[config.mk]
export PLATFORM = asap7
export DESIGN_NAME = multicycle_sequencer
export DESIGN_NICKNAME = d
export VERILOG_FILES = /design/src/rtl/multicycle_sequencer.sv
export SDC_FILE = /design/constraint.sdc
export NUM_CORES = 1
export LEC_CHECK = 0
export BUFFER_PORTS_ARGS = -buffer_cell BUFx4_ASAP7_75t_R
export CELL_PAD_IN_SITES_DETAIL_PLACEMENT = 1
export CELL_PAD_IN_SITES_GLOBAL_PLACEMENT = 1
export CORE_MARGIN = 1.2
export CORE_UTILIZATION = 46
export CORNER = BC
export DETAILED_ROUTE_END_ITERATION = 8
export MAX_ROUTING_LAYER = M5
export PLACE_DENSITY_LB_ADDON = 0.1
export SYNTH_ARGS = -nofsm -noshare
export SYNTH_HDL_FRONTEND = slang
export SYNTH_SLANG_ARGS = --single-unit
[constraint.sdc]
# times in ps, capacitances in fF
create_clock -name clk -period 560 [get_ports clk]
set_input_delay 84 -clock clk [delete_from_list [all_inputs] [get_ports clk]]
set_output_delay 84 -clock clk [all_outputs]
set_load 2 [all_outputs]
[src/rtl/multicycle_sequencer.sv]
// Main control FSM for the multi-cycle RV32I core: fetch handshake, instruction
// register, datapath strobes, retired-instruction counter and sticky halt.
module multicycle_sequencer #(
   parameter int unsigned INSTRET_WIDTH  = 32,
   parameter int unsigned TIMEOUT_CYCLES = 255
) (
   input  logic                     clk,
   input  logic                     rst_n,
   output logic                     imem_req,
   input  logic                     imem_ready,
   input  logic [31:0]              imem_rdata,
   output logic [31:0]              ir,
   input  logic                     branch_taken,
   output logic                     dmem_req,
   output logic                     dmem_we,
   input  logic                     dmem_ready,
   output logic                     rf_we,
   output logic                     pc_we,
   output logic [1:0]               pc_sel,
   output logic                     retire,
   output logic [INSTRET_WIDTH-1:0] instret,
   output logic                     halted,
   output logic [1:0]               halt_cause
);

   localparam int unsigned WAIT_W = (TIMEOUT_CYCLES > 0) ? $clog2(TIMEOUT_CYCLES + 1) : 1;
   localparam logic [WAIT_W-1:0] TMO_LIMIT = WAIT_W'(TIMEOUT_CYCLES);

   localparam logic [6:0] OP_LOAD   = 7'b0000011;
   localparam logic [6:0] OP_STORE  = 7'b0100011;
   localparam logic [6:0] OP_BRANCH = 7'b1100011;
   localparam logic [6:0] OP_OP     = 7'b0110011;
   localparam logic [6:0] OP_OPIMM  = 7'b0010011;
   localparam logic [6:0] OP_LUI    = 7'b0110111;
   localparam logic [6:0] OP_AUIPC  = 7'b0010111;
   localparam logic [6:0] OP_JAL    = 7'b1101111;
   localparam logic [6:0] OP_JALR   = 7'b1100111;
   localparam logic [6:0] OP_SYSTEM = 7'b1110011;

   localparam logic [1:0] CAUSE_SYSTEM  = 2'd1;
   localparam logic [1:0] CAUSE_ILLEGAL = 2'd2;
   localparam logic [1:0] CAUSE_TIMEOUT = 2'd3;

   typedef enum logic [2:0] {
      S_FETCH,
      S_DECODE,
      S_EXECUTE,
      S_MEMORY,
      S_WRITEBACK,
      S_HALT
   } state_t;

   state_t                   r_state;
   logic [31:0]              r_ir;
   logic [INSTRET_WIDTH-1:0] r_instret;
   logic                     r_halted;
   logic [1:0]               r_cause;
   logic [WAIT_W-1:0]        r_waitCnt;

   logic [6:0] w_opcode;
   logic       w_isLoad;
   logic       w_isStore;
   logic       w_isBranch;
   logic       w_isJal;
   logic       w_isJalr;
   logic       w_isSystem;
   logic       w_isLegal;
   logic       w_timeout;
   logic       w_branchExec;
   logic       w_storeDone;
   logic       w_retire;

   assign w_opcode   = r_ir[6:0];
   assign w_isLoad   = (w_opcode == OP_LOAD);
   assign w_isStore  = (w_opcode == OP_STORE);
   assign w_isBranch = (w_opcode == OP_BRANCH);
   assign w_isJal    = (w_opcode == OP_JAL);
   assign w_isJalr   = (w_opcode == OP_JALR);
   assign w_isSystem = (w_opcode == OP_SYSTEM);
   assign w_isLegal  = w_isLoad || w_isStore || w_isBranch || w_isJal || w_isJalr ||
                       w_isSystem || (w_opcode == OP_OP) || (w_opcode == OP_OPIMM) ||
                       (w_opcode == OP_LUI) || (w_opcode == OP_AUIPC);

   // TIMEOUT_CYCLES low cycles are tolerated; a further low cycle is the bus error.
   assign w_timeout = (TIMEOUT_CYCLES != 0) && (r_waitCnt == TMO_LIMIT);

   assign w_branchExec = (r_state == S_EXECUTE) && w_isBranch;
   assign w_storeDone  = (r_state == S_MEMORY) && w_isStore && dmem_ready;
   assign w_retire     = w_branchExec || w_storeDone || (r_state == S_WRITEBACK);

   assign imem_req   = rst_n && (r_state == S_FETCH);
   assign dmem_req   = (r_state == S_MEMORY);
   assign dmem_we    = (r_state == S_MEMORY) && w_isStore;
   assign rf_we      = (r_state == S_WRITEBACK) && (r_ir[11:7] != 5'd0);
   assign pc_we      = w_retire;
   assign retire     = w_retire;
   assign ir         = r_ir;
   assign instret    = r_instret;
   assign halted     = r_halted;
   assign halt_cause = r_cause;

   always_comb begin
      pc_sel = 2'd0;
      if (w_branchExec && branch_taken) begin
         pc_sel = 2'd1;
      end else if (r_state == S_WRITEBACK) begin
         if (w_isJal) begin
            pc_sel = 2'd1;
         end else if (w_isJalr) begin
            pc_sel = 2'd2;
         end
      end
   end

   always_ff @(posedge clk or negedge rst_n) begin
      if (!rst_n) begin
         r_state   <= S_FETCH;
         r_ir      <= 32'd0;
         r_instret <= '0;
         r_halted  <= 1'b0;
         r_cause   <= 2'd0;
         r_waitCnt <= '0;
      end else begin
         if (w_retire) begin
            r_instret <= r_instret + INSTRET_WIDTH'(1);
         end
         case (r_state)
            S_FETCH: begin
               if (imem_ready) begin
                  r_ir    <= imem_rdata;
                  r_state <= S_DECODE;
               end else if (w_timeout) begin
                  r_state  <= S_HALT;
                  r_halted <= 1'b1;
                  r_cause  <= CAUSE_TIMEOUT;
               end else begin
                  r_waitCnt <= r_waitCnt + WAIT_W'(1);
               end
            end
            S_DECODE: begin
               if (!w_isLegal) begin
                  r_state  <= S_HALT;
                  r_halted <= 1'b1;
                  r_cause  <= CAUSE_ILLEGAL;
               end else if (w_isSystem) begin
                  r_state  <= S_HALT;
                  r_halted <= 1'b1;
                  r_cause  <= CAUSE_SYSTEM;
               end else begin
                  r_state <= S_EXECUTE;
               end
            end
            S_EXECUTE: begin
               r_waitCnt <= '0;
               if (w_isBranch) begin
                  r_state <= S_FETCH;
               end else if (w_isLoad || w_isStore) begin
                  r_state <= S_MEMORY;
               end else begin
                  r_state <= S_WRITEBACK;
               end
            end
            S_MEMORY: begin
               if (dmem_ready) begin
                  r_waitCnt <= '0;
                  r_state   <= w_isLoad ? S_WRITEBACK : S_FETCH;
               end else if (w_timeout) begin
                  r_state  <= S_HALT;
                  r_halted <= 1'b1;
                  r_cause  <= CAUSE_TIMEOUT;
               end else begin
                  r_waitCnt <= r_waitCnt + WAIT_W'(1);
               end
            end
            S_WRITEBACK: begin
               r_waitCnt <= '0;
               r_state   <= S_FETCH;
            end
            S_HALT: begin
               r_state <= S_HALT;
            end
            default: begin
               r_state <= S_HALT;
            end
         endcase
      end
   end

endmodule

==> impl_metrics.json, run 1 <==
{
  "fill_cells": 904,
  "setup-tns-final_ps": 0,
  "path_class": "flip-flop to output pin",
  "start_util_pct": 47.2,
  "vias": 4203,
  "slew_violations": 0,
  "ys.flop_type": "DFFASRHQNx1",
  "finalClockSkew_ps": 2.98,
  "critical_path_arrival_ps": 268,
  "final_layout_size_suffix_gt1_share_pct": 28.6,
  "grt_usage_pct": 10.9,
  "finalCritPeriodShare_pct": 62.8,
  "antenna_cells": 0,
  "cts_sinks": 78,
  "core_area_um2": 124,
  "clock.fmax_ghz": 2.84,
  "root_buffer": "BUFx4",
  "hold_buffers": 0,
  "grt_max_degree": 80,
  "rsz0062_at_grt": "false",
  "htreeDepth": 3,
  "wl_per_cell_um": 1.85,
  "yosysMostFrequentCell": "INVx1",
  "dpl_worst_slack_ps": 261,
  "wl_m2_um": 462,
  "finalInstanceArea_um2": 75.8,
  "netlist_instances": 407,
  "multi_input_area_um2": 24.1,
  "ys_seq_elements": 78,
  "syn_avg_cell_area_um2": 0.144,
  "clock_latency_ps": 47,
  "postPlaceCellArea_um2": 74.3,
  "slew_headroom_pct": 24.7,
  "cts_setup_buffers": 0,
  "port_buffers": 111,
  "hp-class": "flip-flop to flip-flop",
  "drtIter0Drc": 136,
  "drc": 0,
  "cts_buffer_depth": 2,
  "p_leak_nw": 40.3,
  "timing.hold.ws_ps": 40.7,
  "ys_top_cells_by_area": "DFFASRHQNx1 (51%), NOR2x1 (6.3%), INVx1 (6.0%), AO21x1 (5.7%), XNOR2x2 (4.4%)",
  "fin_ws_ps": 208,
  "irDropWorstVdd_v": 0.00546,
  "synth.largest_area_cell": "DFFASRHQNx1",
  "ys_async_sr_fraction_pct": 100,
  "grt_pass1_wl_um": 2000,
  "power.total_mw": 0.929,
  "final_nets": 626,
  "fp.dieH_um": 13.7,
  "critPathMaxFanout": 13,
  "synth_top_area_share_pct": 50.6,
  "netlist_top_cells_count": "INVx1 (80), DFFASRHQNx1 (78), NOR2x1 (42)",
  "start_kind": "flip-flop",
  "final_hold_viol_count": 0,
  "firstDrtPassIters": 4,
  "power_density_nw_per_um2": 12300,
  "critPathCaptureType": "output pin",
  "gp_congestion": 0.566,
  "io-pin-count": 112,
  "tritoncts": "done",
  "dr_wl_m4_um": 116,
  "die_area_um2": 187,
  "clk_pin_slew_ps": 17,
  "status": "complete, no violations",
  "required_ps": 476,
  "std_cell_rows": 41,
  "r2r_setup_slack_ps": 264,
  "vias_per_cell": 6.25,
  "ys_types": 31,
  "dr_wl_m3_um": 599,
  "cap_violations": 0,
  "post-route-min-period_ps": 352,
  "route.antenna.remaining_nets": 0,
  "setup_violations": 0,
  "ctsResizeCount": 0,
  "die_x_um": 13.7,
  "seq_area_um2": 29.6,
  "cts_made_buffers": 9,
  "netlist_area_um2": 58.4,
  "seq_area_frac_synth_pct": 50.6,
  "syn_to_final_growth_pct": 29.7,
  "dp_hpwl_um": 948,
  "grt-ovfl-total": 0,
  "grt_pass1_vias": 4161,
  "wirelength_um": 1240,
  "tightest_slew_ps": 241,
  "yosys_warnings": 1
}
[report_power, final]
part | switching, mW | internal [mW]
clock | 0.0678 | 0.0633
sequential | 0.0788 | 0.284
combinational | 0.195 | 0.240
total | 0.342 | 0.587
[critical path, cell delays in order (launching register included)]
cell         delay (ps)
DFFASRHQNx1          75
INVx1                29
OR3x1                28
OR4x1                32
AND2x2               24
INVx1                11
BUFx4                20
[cell type report]
cell class	count	area share, %
clock inverter	1	0.0962
sequential	78	39.0
inverter	80	4.62
tie	78	4.50
timing repair buffer	111	15.0
tap	82	3.16
multi-input combinational	231	31.7
clock buffer	12	1.90
[registers in the layout, indices dropped and copies added (netlist names)]
signal      flops
halt_cause      2
halted          1
instret        32
ir             32
r_state         3
r_waitCnt       8
[logic make-up after synthesis]
| family | synth area share, % |
|---|---|
| AND/OR/NAND/NOR | 21.3 |
| buffers and inverters | 8.16 |
| other | 0.0749 |
| AO/OA/AOI/OAI | 12.2 |
| flip-flops | 50.6 |
| XOR/XNOR | 7.69 |
[per-stage QoR]
| stage | util (%) | std cells |
|---|---|---|
| final | 61.2 | 673 |
| after global routing | 61.2 | 673 |
| after CTS | 61.2 | 673 |
| after detailed placement | 60.0 | 660 |
| after global placement | 60.0 | 660 |
| after floorplan | - | 484 |
[cells in the final DEF (no fill, tap or decap), types with 3 or more instances in the layout]
cell type    synthesis  layout
BUFx4                0     120
INVx1               80      80
DFFASRHQNx1         78      78
TIEHIx1              1      78
NOR2x1              42      42
AO21x1              38      38
OR4x1               22      22
OR3x1               21      21
XNOR2x2             16      16
AND3x1              14      13
AND2x2              11      11
XNOR2x1             11      11
OA21x2              10      10
NAND2x1              8       8
OAI21x1              7       7
OR5x1                5       5
OR2x2                4       4
AND4x1               4       4
AO32x1               3       3
AOI21x1              3       3
AOI22x1              3       3
BUFx8                0       3
[path summary, 6_finish.rpt]
path                                from       endpoint  cells past startpoint
hold reg to reg            halt_cause[1]  halt_cause[1]                      1
min in group asynchronous          rst_n   r_waitCnt[1]                      1
setup reg to reg              r_state[2]    instret[31]                      6
setup / recovery              r_state[2]          pc_we                      6
hold / removal             halt_cause[1]  halt_cause[1]                      1
max in group asynchronous          rst_n          ir[6]                      1
[metal layers]
layer / vias up / global-route usage (%) / part of all wire (%)
M1: 1588 / - / -
M2: 2324 / 18.0 / 37
M3: 222 / 16.3 / 48
M4: 69 / 3.57 / 9.3
M5: 0 / 3.34 / 5.2
M6: 0 / - / 0
M7: - / - / 0
No activity file was read; power rests on OpenSTA's default activity.
==> inputs of run 2 (changes only) <==
--- a/config.mk
+++ b/config.mk
@@ -9,7 +9,7 @@
 export CELL_PAD_IN_SITES_DETAIL_PLACEMENT = 1
 export CELL_PAD_IN_SITES_GLOBAL_PLACEMENT = 1
 export CORE_MARGIN = 1.2
-export CORE_UTILIZATION = 46
+export CORE_UTILIZATION = 43
 export CORNER = BC
 export DETAILED_ROUTE_END_ITERATION = 8
 export MAX_ROUTING_LAYER = M5
==> constraint.sdc (replaced) <==
# times in ps, capacitances in fF
create_clock -name clk -period 352 [get_ports clk]
set_input_delay 52.8 -clock clk [delete_from_list [all_inputs] [get_ports clk]]
set_output_delay 52.8 -clock clk [all_outputs]
set_load 2 [all_outputs]
==> impl_metrics.json, run 2 (synthesis results as in run 1) <==
{
  "route.antenna.remaining_nets": 0,
  "rsz0062_at_grt": "false",
  "final_cell_mix": "BUFx4 (120), INVx1 (80), DFFASRHQNx1 (78), TIEHIx1 (78), NOR2x1 (42)",
  "setup_violations": 0,
  "die_area_um2": 198,
  "htreeDepth": 3,
  "dr_wl_m3_um": 587,
  "tritoncts": "done",
  "fin_ws_ps": 52.0,
  "wl_per_cell_um": 1.85,
  "setup-tns-final_ps": 0,
  "cp_slowest_stage_delay_ps": 41,
  "grt-ovfl-total": 0,
  "firstDrtPassIters": 4,
  "drtIter0Drc": 117,
  "path_class": "flip-flop to output pin",
  "status": "complete, no violations",
  "cts_setup_buffers": 0,
  "critPathCaptureType": "output pin",
  "grt_usage_pct": 10.7,
  "die_x_um": 14.1,
  "wl_m2_um": 471,
  "port_buffers": 111,
  "mostFrequentLayoutCell": "BUFx4",
  "reg2reg_depth": 7,
  "clock.fmax_ghz": 3.33,
  "syn_to_final_growth_pct": 31.2,
  "power_density_nw_per_um2": 19800,
  "std_cell_rows": 42,
  "irDropWorstVdd_v": 0.00602,
  "cts_made_buffers": 9,
  "antenna_cells": 0,
  "dpl_worst_slack_ps": 83.0,
  "final_layout_size_suffix_gt1_share_pct": 29.4,
  "cts_buffer_depth": 2,
  "finalCritPeriodShare_pct": 85.2,
  "tightest_slew_ps": 148,
  "critical_path.cell_chain": "BUFx3 -> INVx1 -> OR3x1 -> OR4x1 -> AND2x2 -> INVx1 -> BUFx4",
  "clk_pin_slew_ps": 18,
  "postPlaceCellArea_um2": 74.7,
  "io-pin-count": 112,
  "timing.hold.ws_ps": 8.90,
  "hp-class": "input port to async pin",
  "core_area_um2": 132,
  "clock_latency_ps": 47,
  "slew_violations": 0,
  "grt_pass1_wl_um": 2060,
  "critical_path_arrival_ps": 247,
  "critPathMaxFanout": 13,
  "p_leak_nw": 41.1,
  "finalClockSkew_ps": 3.15,
  "start_util_pct": 44.4,
  "fp.dieH_um": 14.1,
  "gp_congestion": 0.584,
  "vias_per_cell": 6.22,
  "ctsResizeCount": 0,
  "hold_buffers": 0,
  "vias": 4239,
  "wirelength_um": 1260,
  "required_ps": 299,
  "root_buffer": "BUFx4",
  "grt_max_degree": 55,
  "cts_sinks": 78,
  "post-route-min-period_ps": 300,
  "start_kind": "flip-flop",
  "final_nets": 630,
  "cpMostUsedCell": "INVx1",
  "grt_pass1_vias": 4164,
  "drc": 0,
  "dr_wl_m4_um": 142,
  "power.total_mw": 1.52,
  "cap_violations": 0,
  "slew_headroom_pct": 53.9,
  "crit_slowest_cell": "DFFASRHQNx1",
  "dp_hpwl_um": 993,
  "finalInstanceArea_um2": 76.7,
  "final_hold_viol_count": 0
}
==> run 2: critical path, delay by kind of cell, from the launching register on <==
kind,cells,cell delay [ps]
buf+inv,4,75
simple gates,3,82
flops,1,41
==> run 2: final cells by class <==
cell class	count	area [um^2]
clock buffer	15	1.84
clock inverter	1	0.102
fill	981	55.0
inverter	80	3.50
multi-input combinational	231	24.1
sequential	78	29.6
tap	84	2.45
tie	78	3.41
timing repair buffer	115	11.7
==> run 2: worst paths after layout <==
check / endpoint / startpoint / slack (ps)
max: retire / r_state[2] / 52
min: instret[30] / rst_n / 9
max reg2reg: instret[31] / r_state[2] / 77
min reg2reg: halt_cause[1] / halt_cause[1] / 39
max in group asynchronous: ir[15] / rst_n / 251
min in group clk: ir[21] / imem_rdata[21] / 22
==> run 2: layer usage <==
| metal | GRT usage (%) | part of all wire (%) |
|---|---|---|
| M7 | - | 0 |
| M6 | - | 0 |
| M5 | 3.33 | 4.9 |
| M4 | 4.72 | 11 |
| M3 | 15.4 | 46 |
| M2 | 17.1 | 37 |
==> run 2: power breakdown <==
| part | internal (mW) | switching (mW) |
|---|---|---|
| Sequential | 0.450 | 0.115 |
| Combinational | 0.384 | 0.325 |
| Clock | 0.131 | 0.114 |
==> run 2: per-stage QoR <==
step / cells / util [%]
2_1_floorplan: 484 / -
3_3_place_gp: 666 / 56.8
3_5_place_dp: 666 / 56.8
4_1_cts: 682 / 58.2
5_1_grt: 682 / 58.2
6_report: 682 / 58.2
==> inputs of run 3 (changes only) <==
--- a/config.mk
+++ b/config.mk
@@ -8,7 +8,7 @@
 export BUFFER_PORTS_ARGS = -buffer_cell BUFx4_ASAP7_75t_R
 export CELL_PAD_IN_SITES_DETAIL_PLACEMENT = 1
 export CELL_PAD_IN_SITES_GLOBAL_PLACEMENT = 1
-export CORE_MARGIN = 1.2
+export CORE_MARGIN = 2.5
 export CORE_UTILIZATION = 43
 export CORNER = BC
 export DETAILED_ROUTE_END_ITERATION = 8
==> impl_metrics.json, run 3 (synthesis results as in run 1) <==
{
  "hp-class": "input port to async pin",
  "std_cell_rows": 42,
  "core_area_um2": 132,
  "final_hold_viol_count": 0,
  "drtIter0Drc": 124,
  "root_buffer": "BUFx4",
  "critPathCaptureType": "output pin",
  "reg2reg_depth": 7,
  "cap_violations": 0,
  "final_nets": 629,
  "utilization_pct": 57.8,
  "clock.fmax_ghz": 3.34,
  "dp_hpwl_um": 1130,
  "power_density_nw_per_um2": 19400,
  "crit_slowest_cell": "DFFASRHQNx1",
  "final_layout_size_suffix_gt1_share_pct": 29.2,
  "cts_setup_buffers": 0,
  "vias_per_cell": 6.22,
  "route.antenna.remaining_nets": 0,
  "r2r_setup_slack_ps": 79,
  "irDropWorstVdd_v": 0.00631,
  "cts_buffer_depth": 2,
  "tightest_slew_ps": 157,
  "start_kind": "flip-flop",
  "firstDrtPassIters": 4,
  "die_area_um2": 277,
  "critical_path_arrival_ps": 246,
  "vias": 4230,
  "critical_path.cell_chain": "BUFx3 -> INVx1 -> OR3x1 -> OR4x1 -> AND2x2 -> INVx1 -> BUFx4",
  "htreeDepth": 3,
  "crit_family": "simple AND/OR/NAND/NOR gates",
  "grt_pass1_wl_um": 2220,
  "clk_pin_slew_ps": 18,
  "path_class": "flip-flop to output pin",
  "slew_violations": 0,
  "cp_slowest_stage_delay_ps": 40,
  "rsz0062_at_grt": "false",
  "r2r-start": "r_state[2]",
  "fill_cells": 970,
  "timing.hold.ws_ps": 9.64,
  "cts_sinks": 78,
  "cpMostUsedCell": "INVx1",
  "finalClockSkew_ps": 2.94,
  "gp_congestion": 0.593,
  "io-pin-count": 112,
  "critPathLaunch": "r_state[2]",
  "post-route-min-period_ps": 299,
  "port_buffers": 111,
  "grt_usage_pct": 8.12,
  "grt_pass1_vias": 4171,
  "cts_made_buffers": 9,
  "r2r-end": "instret[31]",
  "setup_violations": 0,
  "drc": 0,
  "critPathMaxFanout": 13,
  "fp.dieH_um": 16.7,
  "p_leak_nw": 40.5,
  "seq_area_um2": 29.6,
  "crit_buf_inv": 4,
  "antenna_cells": 0,
  "slew_headroom_pct": 50.9,
  "setup-tns-final_ps": 0,
  "tritoncts": "done",
  "clock_latency_ps": 47,
  "wirelength_um": 1410,
  "multi_input_area_um2": 24.1,
  "final_cell_mix": "BUFx4 (120), INVx1 (80), DFFASRHQNx1 (78), TIEHIx1 (78), NOR2x1 (42)",
  "die_x_um": 16.7,
  "required_ps": 299,
  "wl_per_cell_um": 2.08,
  "hold_buffers": 0,
  "status": "complete, no violations",
  "grt-ovfl-total": 0,
  "syn_to_final_growth_pct": 30.2,
  "finalCritPeriodShare_pct": 85.0,
  "start_util_pct": 44.4,
  "grt_max_degree": 54,
  "mostFrequentLayoutCell": "BUFx4",
  "ctsResizeCount": 0
}
## run 3: changes by cell type in the layout (fill, tap and decap cells not counted), sizes merged
| cell | delta |
|---|---|
| BUF | -2 |
## run 3: power by group
part | leakage (nW) | internal [mW] | switching [mW]
Clock | 1.06 | 0.0896 | 0.108
Sequential | 9.17 | 0.451 | 0.115
Combinational | 30.2 | 0.382 | 0.328
## run 3: worst reg2reg max path: stages, from the launching register on
cell and delay, ps:
DFFASRHQNx1 40, BUFx3 23, INVx1 21, OR3x1 26
OR4x1 32, AO21x1 54, OR4x1 44, XNOR2x2 21
## run 3: layout make-up
type,count,area share [%]
timing repair buffer,114,15.3
multi-input combinational,231,31.6
clock inverter,1,0.0958
tap,84,3.22
clock buffer,14,1.82
sequential,78,38.9
inverter,80,4.60
tie,78,4.48
## run 3: worst max-delay path by stage
stage	endpoint	slack, ps	cells past startpoint
after global routing	pc_we	41	7
after detailed placement	instret[31]	82	7
after floorplan	instret[31]	120	7
after CTS	retire	51	7
final	retire	53	7
after global placement	instret[31]	85	7
## run 3: metal layers
layer  global-route usage (%)  vias to the layer above  wire length, um
M1                          -                     1597                -
M2                       11.7                     2315              480
M3                       12.0                      256              652
M4                       5.09                       62              229
M5                       1.84                        0               49
M6                          -                        0                0
M7                          -                        -                0
## run 3: stage by stage
step                      std cells  power, mW  instance area, um^2  worst slack, ps
after floorplan                 484       1.04                 61.8              120
after global placement          665       1.28                 74.6             85.2
after detailed placement        665       1.29                 74.6             82.3
after CTS                       680       1.49                 76.1             50.5
after global routing            680       1.54                 76.1             40.7
final                           680       1.47                 76.1             52.8
